<file path="src/rtl/jk_excite_driver.sv">
// jk_excite_driver: turns a target word into JK excitation codes,
// strobes an external JK bank once, then checks the readback.
module jk_excite_driver #(
  parameter int WIDTH       = 4,
  parameter int HOLD_CYCLES = 1,
  parameter int DC_POLICY   = 0
) (
  input  logic             clk,
  input  logic             rst,
  input  logic             tgt_valid,
  input  logic [WIDTH-1:0] tgt_data,
  output logic             tgt_ready,
  input  logic [WIDTH-1:0] q_in,
  output logic             en_out,
  output logic [WIDTH-1:0] j_out,
  output logic [WIDTH-1:0] k_out,
  output logic             done,
  output logic             mismatch,
  output logic [7:0]       err_count
);

  typedef enum logic [1:0] {
    IDLE,
    DRIVE,
    SETTLE,
    CHECK
  } state_t;

  localparam logic [3:0] HOLD = 4'(HOLD_CYCLES);
  localparam logic [WIDTH-1:0] DC =
    (DC_POLICY != 0) ? '1 : '0;

  state_t           state;
  logic [WIDTH-1:0] tgt;
  logic [3:0]       cnt;
  logic [WIDTH-1:0] j_calc;
  logic [WIDTH-1:0] k_calc;

  // Excitation: J matters only where Q=0, K only where Q=1.
  always_comb begin
    j_calc = (~q_in & tgt_data) | (q_in & DC);
    k_calc = (q_in & ~tgt_data) | (~q_in & DC);
  end

  // Transaction sequencer with registered bank-side outputs.
  always_ff @(posedge clk) begin
    if (rst) begin
      state     <= IDLE;
      tgt       <= '0;
      cnt       <= '0;
      tgt_ready <= 1'b0;
      en_out    <= 1'b0;
      j_out     <= '0;
      k_out     <= '0;
      done      <= 1'b0;
      mismatch  <= 1'b0;
      err_count <= '0;
    end else begin
      done <= 1'b0;
      unique case (state)
        IDLE: begin
          tgt_ready <= 1'b1;
          if (tgt_valid && tgt_ready) begin
            tgt       <= tgt_data;
            j_out     <= j_calc;
            k_out     <= k_calc;
            en_out    <= 1'b1;
            tgt_ready <= 1'b0;
            state     <= DRIVE;
          end
        end
        DRIVE: begin
          en_out <= 1'b0;
          j_out  <= '0;
          k_out  <= '0;
          cnt    <= HOLD;
          state  <= SETTLE;
        end
        SETTLE: begin
          if (cnt <= 4'd1) begin
            done     <= 1'b1;
            mismatch <= (q_in != tgt);
            if ((q_in != tgt) && (err_count != 8'hFF))
              err_count <= err_count + 8'd1;
            state <= CHECK;
          end else begin
            cnt <= cnt - 4'd1;
          end
        end
        CHECK: begin
          tgt_ready <= 1'b1;
          state     <= IDLE;
        end
        default: state <= IDLE;
      endcase
    end
  end

endmodule

</file>
<file path="config.mk">
export PLATFORM = asap7
export DESIGN_NAME = jk_excite_driver
export DESIGN_NICKNAME = d
export VERILOG_FILES = /design/src/rtl/jk_excite_driver.sv
export SDC_FILE = /design/constraint.sdc
export NUM_CORES = 1
export LEC_CHECK = 0
export BUFFER_PORTS_ARGS = -buffer_cell BUFx2_ASAP7_75t_R
export CAP_MARGIN = 0
export CORE_UTILIZATION = 32
export CORNER = WC
export DETAILED_ROUTE_END_ITERATION = 7
export REMOVE_ABC_BUFFERS = 1
export SLEW_MARGIN = 30
export SYNTH_ARGS = -nofsm -noshare
export SYNTH_HDL_FRONTEND = slang
export SYNTH_SLANG_ARGS = --single-unit
</file>
<file path="constraint.sdc">
# times in ps, capacitances in fF
create_clock -name clk -period 801 [get_ports clk]
set_clock_uncertainty 5 [all_clocks]
set_input_delay 80.1 -clock clk [delete_from_list [all_inputs] [get_ports clk]]
set_output_delay 80.1 -clock clk [all_outputs]
set_load 3 [all_outputs]
</file>
==> impl_metrics.ini, run 1 <==
[synthesis]
ys_seq_elements = 30
async_reset_ff_share_pct = 0
ys_warn_count = 1
synth_common_cells = 32 x INVx1, 30 x DFFHQNx1, 16 x OR3x1
ys_top_cells_by_area = DFFHQNx1 35%, AOI21x1 5.7%, INVx1 5.7%, OR3x1 5.7%, AO21x1 3.9%
synth.avg_cell_area_um2 = 0.129
synth_cell_types = 33
ys_seq_area_share_pct = 35.4
synth_top_area_cell = DFFHQNx1
synth_top_area_share_pct = 35.4
synth_cells = 192
yosys.cell_count.top_type = INVx1
synthFlopType = DFFHQNx1
syn-cell-area_um2 = 24.7

[place]
hpwl_um = 314
numPortBuffers = 30
dpl_cell_area_um2 = 27.1
routabilityCongestion = 0.538

[worst_setup_path]
worstPathArrival_ps = 491
crit_path_start_kind = flip-flop
end_kind = flip-flop
critPathMaxFanout = 17
cp.required_ps = 844
path_class = reg2reg

[floorplan]
io_pins = 31
dieArea_um2 = 116
chipHeight_um = 10.8
die_x_um = 10.8
rows = 32
core_area_um2 = 75.6
start_util_pct = 32.7

[final_layout]
areaGrowthSynthToFinish_pct = 12.1
nFillCells = 406
seqCellArea_um2 = 8.75
nNetsFinal = 222
multi_input_area_um2 = 12.8
antenna_cells = 0
drive_gt1_share_pct = 36.8
design_area_um2 = 27.7

[global_route]
grt_pass1_wl_um = 698
grt_max_degree = 18
grt_util_m4_pct = 2.67
grt_usage_pct = 4.81
grt_pass1_vias = 1600
overflow = 0
grt_util_m3_pct = 8.73
grt_use_m2_pct = 10.6
grt-busiest-layer = M2

[clocking]
clock_latency_ps = 74
htree_levels = 2
cts.clk_slew.worst_paths_ps = 48
postCtsHoldBufs = 0
cts_buffer_depth = 2
root_buffer = BUFx2
cts_setup_buffers = 0
cts-resized-gates = 0
cts_tree = built
cts_inserted_buffers = 5
cts_sinks = 30

[sta]
hold_slack_ps = 33.9
fmax_mhz = 2230
maxSlewViolCount = 0
worst_slew_pin_slew_ps = 202
hold_viol = 0
finalCriticalPeriod_ps = 448
fin_tns_setup_ps = 0
max_slew_margin_pct = 36.7
finalCritPeriodShare_pct = 55.9
setup_viol = 0
rsz0062_at_grt = no

[detailed_routing]
wl_per_cell_um = 1.54
drt_iter0_drc = 23
avgViaCountPerCell = 5.82
ant_nets = 0
vias = 1607
first_pass_iters = 3
drcViolationCount = 0
wirelength_um = 426

[hold_path]
hold_path_class = in2reg

[pwr]
peakVddDrop_mv = 0.627
p_per_area_nw_per_um2 = 2650
p_leak_nw = 330
power.total_w = 0.0000733

[outcome]
status = finished clean

[job]
max_cap_violations = 0
power by group:
part	leakage [nW]	switching [W]	internal [W]
Combinational	245	0.00000748	0.00000701
Clock	7.66	0.0000118	0.00000726
Sequential	77.7	0.00000200	0.0000374
Total	330	0.0000213	0.0000517
cells by family (layout without fill, tap and decap cells):
logic type | after synthesis | count (layout) | share of synthesized area, %
XOR/XNOR | 9 | 9 | 5.84
AND/OR/NAND/NOR | 54 | 54 | 22.6
flip-flops | 30 | 30 | 35.4
AO/OA/AOI/OAI | 47 | 47 | 23.4
buffers and inverters | 52 | 72 | 12.8
critical path: stages, from the launching register on:
cell and delay [ps]:
DFFHQNx1 147, INVx2 60, OR3x1 120, OR3x1 65, AOI21x1 19
registers in the layout (all words and copies together) (netlist names):
| register | cells |
|---|---|
| cnt | 4 |
| done | 1 |
| en_out | 1 |
| err_count | 8 |
| j_out | 4 |
| k_out | 4 |
| mismatch | 1 |
| state | 2 |
| tgt | 4 |
| tgt_ready | 1 |
layout make-up:
type	instances	share of cell area (%)
clock buffers	7	1.84
repair buffers	30	7.90
clock inverters	1	0.263
multi-input cells	110	46.2
well taps	64	6.74
flip-flops and latches	30	31.6
inverters	34	5.48
stage by stage:
stage	worst slack [ps]	utilization, %	std cells
3_3_place_gp	375	35.9	268
4_1_cts	349	36.6	276
2_1_floorplan	412	-	174
5_1_grt	335	36.6	276
3_5_place_dp	365	35.9	268
6_report	353	36.6	276
layout by cell type (no fill, tap or decap), drive strengths merged, types with 2 or more instances in the layout:
master	count
AOI21	12
AND2	3
NAND2	10
NOR2	3
OR2	2
XOR2	5
DFFHQN	30
XNOR2	4
OA21	8
OA31	2
AO31	3
OR4	4
INV	35
OA211	8
AND3	2
AND4	4
BUF	37
AND5	6
OR3	16
AO21	11
NAND3	2
metal layers:
metal | part of all wire, % | routed length (um) | vias to the layer above
M7 | 0 | 0 | -
M6 | 0 | 0 | 0
M5 | 4.0 | 17 | 0
M4 | 8.9 | 38 | 17
M3 | 43 | 184 | 66
M2 | 43 | 185 | 843
M1 | - | - | 681
worst paths after layout:
| kind | start | to | slack [ps] | cells after the start |
|---|---|---|---|---|
| worst max register to register | state[1]$_SDFFE_PP0P_ | k_out[3]$_SDFFE_PP0P_ | 353 | 4 |
| worst min register to register | en_out$_SDFFE_PP0P_ | en_out$_SDFFE_PP0P_ | 93 | 2 |
| worst max-delay path | state[1]$_SDFFE_PP0P_ | k_out[3]$_SDFFE_PP0P_ | 353 | 4 |
| worst min-delay path | tgt_data[1] | k_out[1]$_SDFFE_PP0P_ | 34 | 3 |
Power figures use the tool's default switching activity.
==> run 2: changes to the inputs <==
ABC_AREA = 1   (was not set)
clock period = 460 ps   (was 801 ps; I/O delays follow)
==> run 2 against run 1 <==
  * Maximum frequency increased by 16%
  * Routed wire length decreased by 7.0%
  * Cell count increased by 6.2%
  * First-iteration DRC count decreased by 13%
  * Synthesized cell count decreased by 0.52%
  * Core utilization increased by 3.1 points
  * Total power increased to 3.1 times the previous value
  * Sequential cell count unchanged
  * Sequential share of layout area decreased by 2.7 points
  * Area after synthesis increased by 1.8%
  * Count of clock-buffer cells in the layout increased by 1
  * Cell area increased by 9.3%
  * Largest cell class unchanged
==> impl_metrics.ini, run 2 <==
[clocking]
cts_buffer_depth = 2
cts_inserted_buffers = 5
clock_latency_ps = 76
cts_sinks = 30
cts-resized-gates = 0
cts_setup_buffers = 0
htree_levels = 2
root_buffer = BUFx2
cts_tree = built
cts.clk_slew.worst_paths_ps = 51

[floorplan]
chipHeight_um = 10.9
rows = 32
core_area_um2 = 76.0
start_util_pct = 33.1
die_x_um = 10.9
dieArea_um2 = 118
io_pins = 31

[detailed_routing]
drcViolationCount = 0
drt-m2-wl_um = 184
avgViaCountPerCell = 5.11
ant_nets = 0
dr_wl_m3_um = 172
wl_per_cell_um = 1.35
first_pass_iters = 2
wirelength_um = 396
drt_iter0_drc = 20
wl_m4_um = 29
vias = 1497

[synthesis]
synth_cells = 191
synth_common_cells = 30 x DFFHQNx1, 28 x INVx1, 13 x NAND2x1
async_reset_ff_share_pct = 0
ys_seq_area_share_pct = 34.8
yosys.cell_count.top_type = DFFHQNx1
synth.avg_cell_area_um2 = 0.132
synth_top_area_share_pct = 34.8
ys_top_cells_by_area = DFFHQNx1 35%, OAI21x1 5.6%, AOI21x1 5.1%, NAND3x1 5.1%, INVx1 4.9%
synthFlopType = DFFHQNx1
synth_cell_types = 29
ys_warn_count = 1
ys_seq_elements = 30
synth_top_area_cell = DFFHQNx1
syn-cell-area_um2 = 25.2

[final_layout]
areaGrowthSynthToFinish_pct = 20.3
antenna_cells = 0
fin_cells = 293
final_cell_mix = 40 x BUFx2, 30 x DFFHQNx1, 28 x INVx1
largest_reg_flops = 8
layout_commonest_cell = BUFx2
nFillCells = 388
nNetsFinal = 239
regMostFlops = err_count
drive_gt1_share_pct = 37.6

[pwr]
intPower_w = 0.000149
power.total_w = 0.000231
switchingPower_w = 0.0000815
pwr-share-seq_pct = 37.9
p_per_area_nw_per_um2 = 7630
p_leak_nw = 379
peakVddDrop_mv = 1.71
switching_share_pct = 35.3
combPwrFrac_pct = 36.9
clkPwrFrac_pct = 25.1

[worst_setup_path]
cp.required_ps = 511
path_class = reg2reg
r2r-start = cnt[2]$_SDFFE_PP0P_
rr_worst_depth = 6
crit_path_start_kind = flip-flop
critPathMaxFanout = 9
path_cells = NAND2x2 > NOR2x2 > NAND2x1 > AOI21x1 > AO21x1 > AND2x4
r2r_setup_slack_ps = 74
worstPathArrival_ps = 437
crit_path_max_incr_delay_ps = 117
crit_slowest_cell = DFFHQNx1
timing.rr.end = mismatch$_SDFFE_PP0P_
end_kind = flip-flop

[sta]
finalWorstSetupSlack_ps = 73.7
rsz0062_at_grt = no
worst_slew_pin_slew_ps = 177
finalCritPeriodShare_pct = 84.0
fmax_mhz = 2590
fin_tns_setup_ps = 0
hold_viol = 0
finalCriticalPeriod_ps = 386
setup_viol = 0
maxSlewViolCount = 0
max_slew_margin_pct = 44.8

[hold_path]
hold_end = j_out[1]$_SDFFE_PP0P_
hold_depth = 3
hold_start = q_in[1]
hold_path_class = in2reg

[place]
dp.cells = 280
routabilityCongestion = 0.491
hpwl_um = 312
numPortBuffers = 30
dp_slack_ps = 74.1

[global_route]
grt_pass1_wl_um = 676
grt_usage_pct = 4.41
grt_max_degree = 17
overflow = 0
grt_pass1_vias = 1504

[job]
max_cap_violations = 0

[outcome]
status = finished clean
-- run 2: worst max-delay path by stage --
stage | slack [ps] | end | startpoint | depth (start not counted)
floorplan | 93 | mismatch$_SDFFE_PP0P_ | cnt[1]$_SDFFE_PP0P_ | 6
finish | 74 | mismatch$_SDFFE_PP0P_ | cnt[2]$_SDFFE_PP0P_ | 6
CTS | 71 | mismatch$_SDFFE_PP0P_ | cnt[2]$_SDFFE_PP0P_ | 6
detailed placement | 74 | mismatch$_SDFFE_PP0P_ | cnt[1]$_SDFFE_PP0P_ | 6
global route | 55 | mismatch$_SDFFE_PP0P_ | state[1]$_SDFFE_PP0P_ | 6
global placement | 79 | mismatch$_SDFFE_PP0P_ | cnt[1]$_SDFFE_PP0P_ | 6
-- run 2: stage by stage --
| step | hold slack (ps) | utilization (%) | instance area [um2] |
|---|---|---|---|
| floorplan | 32.3 | - | 24.7 |
| global placement | 74.1 | 37.8 | 28.8 |
| detailed placement | 74.2 | 37.8 | 28.8 |
| CTS | 2.71 | 39.7 | 30.2 |
| global route | 0.557 | 39.8 | 30.3 |
| finish | 5.26 | 39.8 | 30.3 |
-- run 2: power groups by stage --
| stage | combinational, W | sequential (W) | clock (W) |
|---|---|---|---|
| 3_3_place_gp | 0.0000853 | 0.0000904 | 0 |
| 4_1_cts | 0.0000862 | 0.0000877 | 0.0000589 |
| 5_1_grt | 0.0000902 | 0.0000884 | 0.0000609 |
| 2_1_floorplan | 0.0000705 | 0.0000896 | 0 |
| 3_5_place_dp | 0.0000855 | 0.0000905 | 0 |
| 6_report | 0.0000853 | 0.0000875 | 0.0000580 |
-- run 2: final cells by class --
class                           count  area [um2]  share of cell area, %
Clock buffer                        8        1.12                   3.71
Timing Repair Buffer               35        2.55                   8.43
Tap cell                           64        1.87                   6.17
Multi-Input combinational cell    120        14.2                   46.8
Sequential cell                    30        8.75                   28.9
Inverter                           36        1.81                   5.98
-- run 2: logic make-up after synthesis --
group / synth area share [%]
AOI/OAI and AO/OA: 18.7
xor gates and xnor gates: 9.80
buffers and inverters: 8.93
DFF: 34.8
and+or+nand+nor: 27.8
-- run 2: timing repair --
item                                   4_1_cts  5_1_grt
setup endpoints to repair                    0        0
hold buffers                                 4        1
endpoints found under the hold margin        4        1
-- run 2: critical path: cells and delay by family, from the launching register on --
kind	cells	cell delay [ps]
compound gates	2	142
flops	1	117
simple gates	4	102
-- run 2: layer usage --
layer | share of wire [%] | vias to the layer above | global-route usage (%)
M7 | 0 | - | 0
M6 | 0 | 0 | 0
M5 | 2.3 | 0 | 1.39
M4 | 7.3 | 11 | 2.44
M3 | 43 | 46 | 7.64
M2 | 46 | 771 | 10.3
M1 | - | 669 | -
==> run 3: changes to the inputs <==
clock period = 400 ps   (was 460 ps; I/O delays follow)
==> run 3 against run 2 <==
  * Maximum frequency up 3.3%
  * Sequential cell count unchanged
  * Routed wire length down 2.0%
  * Largest power group is now combinational cells
  * Count of clock-buffer cells in the layout down 1
  * Via count up 2.6%
  * Clock power down 11%
  * Sequential share of layout area down 0.22 points
==> impl_metrics.ini, run 3 (synthesized netlist as in run 2, its figures left out) <==
[clocking]
cts-resized-gates = 0
cts_setup_buffers = 0
htree_levels = 2
cts_tree = built
cts_buffer_depth = 2
clock_latency_ps = 75
cts_inserted_buffers = 5
cts_sinks = 30
root_buffer = BUFx2
postCtsHoldBufs = 5
cts.clk_slew.worst_paths_ps = 49

[final_layout]
antenna_cells = 0
drive_gt1_share_pct = 39.4
nNetsFinal = 246
areaGrowthSynthToFinish_pct = 21.2
largest_reg_flops = 8
regMostFlops = err_count
layout_commonest_cell = BUFx2
final_cell_mix = 47 x BUFx2, 30 x DFFHQNx1, 28 x INVx1

[sta]
finalCriticalPeriod_ps = 374
finalCritPeriodShare_pct = 93.5
hold_viol = 0
maxSlewViolCount = 0
fin_tns_setup_ps = 0
worst_slew_pin_slew_ps = 120
fmax_mhz = 2670
rsz0062_at_grt = no
setup_viol = 0
max_slew_margin_pct = 62.5
finalWorstSetupSlack_ps = 26.1

[global_route]
grt_usage_pct = 4.33
grt_max_degree = 16
overflow = 0
grt_pass1_vias = 1543
grt_pass1_wl_um = 672

[place]
hpwl_um = 315
dp_slack_ps = 32.8
routabilityCongestion = 0.515
numPortBuffers = 30

[floorplan]
start_util_pct = 33.1
die_x_um = 10.9
core_area_um2 = 76.0
rows = 32
io_pins = 31
dieArea_um2 = 118
chipHeight_um = 10.9

[hold_path]
hold_path_class = in2reg

[worst_setup_path]
cp_num_buf_inv = 2
path_class = reg2reg
cp.required_ps = 446
crit_path_start_kind = flip-flop
crit_path_frequent_cell = AOI21x1
path_cells = INVx2 > AND2x4 > NAND2x1 > AOI21x1 > BUFx2 > NAND3x1 > AOI21x1
worstPathArrival_ps = 420
crit_path_max_incr_delay_ps = 105
end_kind = flip-flop
critPathMaxFanout = 5
crit_slowest_cell = DFFHQNx1
crit_family = flip-flops

[outcome]
status = finished clean

[detailed_routing]
drcViolationCount = 0
ant_nets = 0
drt_iter0_drc = 35
wirelength_um = 388
avgViaCountPerCell = 5.12
wl_per_cell_um = 1.29
vias = 1536
first_pass_iters = 3

[pwr]
p_per_area_nw_per_um2 = 8290
peakVddDrop_mv = 2.38
p_leak_nw = 383

[job]
max_cap_violations = 0
[run 3: cell types whose count changed in the layout (fill, tap and decap cells not counted)]
cell	before	now
BUFx10	1	2
BUFx2	40	47
BUFx24	1	0
BUFx4f	1	0
INVx3	2	3
[run 3: worst register-to-register path, delay by kind of cell (launching register included)]
family                 cells  stage delay, ps
flip-flops                 1             105
AND/OR/NAND/NOR            3              78
buffers and inverters      2              92
AO/OA/AOI/OAI              2              71
[run 3: area by class of cell]
type                            instances  area, um2
Clock inverter                          1     0.0729
Inverter                               36       1.81
Clock buffer                            7      0.773
Sequential cell                        30       8.75
Timing Repair Buffer                   42       3.06
Fill cell                             399       45.6
Multi-Input combinational cell        120       14.2
Tap cell                               64       1.87
[run 3: metrics by stage]
step / instances / util (%) / area (um2) / power [W] / hold WS, ps
final: 300 / 40.1 / 30.5 / 0.000253 / 1.70
after global routing: 300 / 40.1 / 30.5 / 0.000262 / 0.469
after CTS: 299 / 40.0 / 30.4 / 0.000255 / 0.439
after detailed placement: 286 / 38.4 / 29.2 / 0.000204 / 68.2
after global placement: 286 / 38.4 / 29.2 / 0.000204 / 68.3
after floorplan: 186 / - / 24.7 / 0.000184 / 26.3
[run 3: path summary, 6_finish.rpt]
path,startpoint,end,slack [ps],cells past startpoint
setup reg to reg,state[1]$_SDFFE_PP0P_,err_count[1]$_SDFFE_PP0P_,26,7
hold reg to reg,err_count[7]$_SDFFE_PP0P_,err_count[7]$_SDFFE_PP0P_,80,1
setup / recovery,state[1]$_SDFFE_PP0P_,err_count[1]$_SDFFE_PP0P_,26,7
hold / removal,q_in[0],j_out[0]$_SDFFE_PP0P_,2,3
[run 3: where the power goes]
group / internal, W / switching (W)
logic: 0.0000427 / 0.0000594
clock network: 0.0000272 / 0.0000247
registers: 0.0000896 / 0.00000898
total: 0.000159 / 0.0000930
[run 3: metal layers]
layer | wire [um] | GRT usage [%]
M2 | 173 | 10.0
M3 | 172 | 7.61
M4 | 28 | 2.07
M5 | 13 | 1.56
M6 | 0 | 0
M7 | 0 | 0
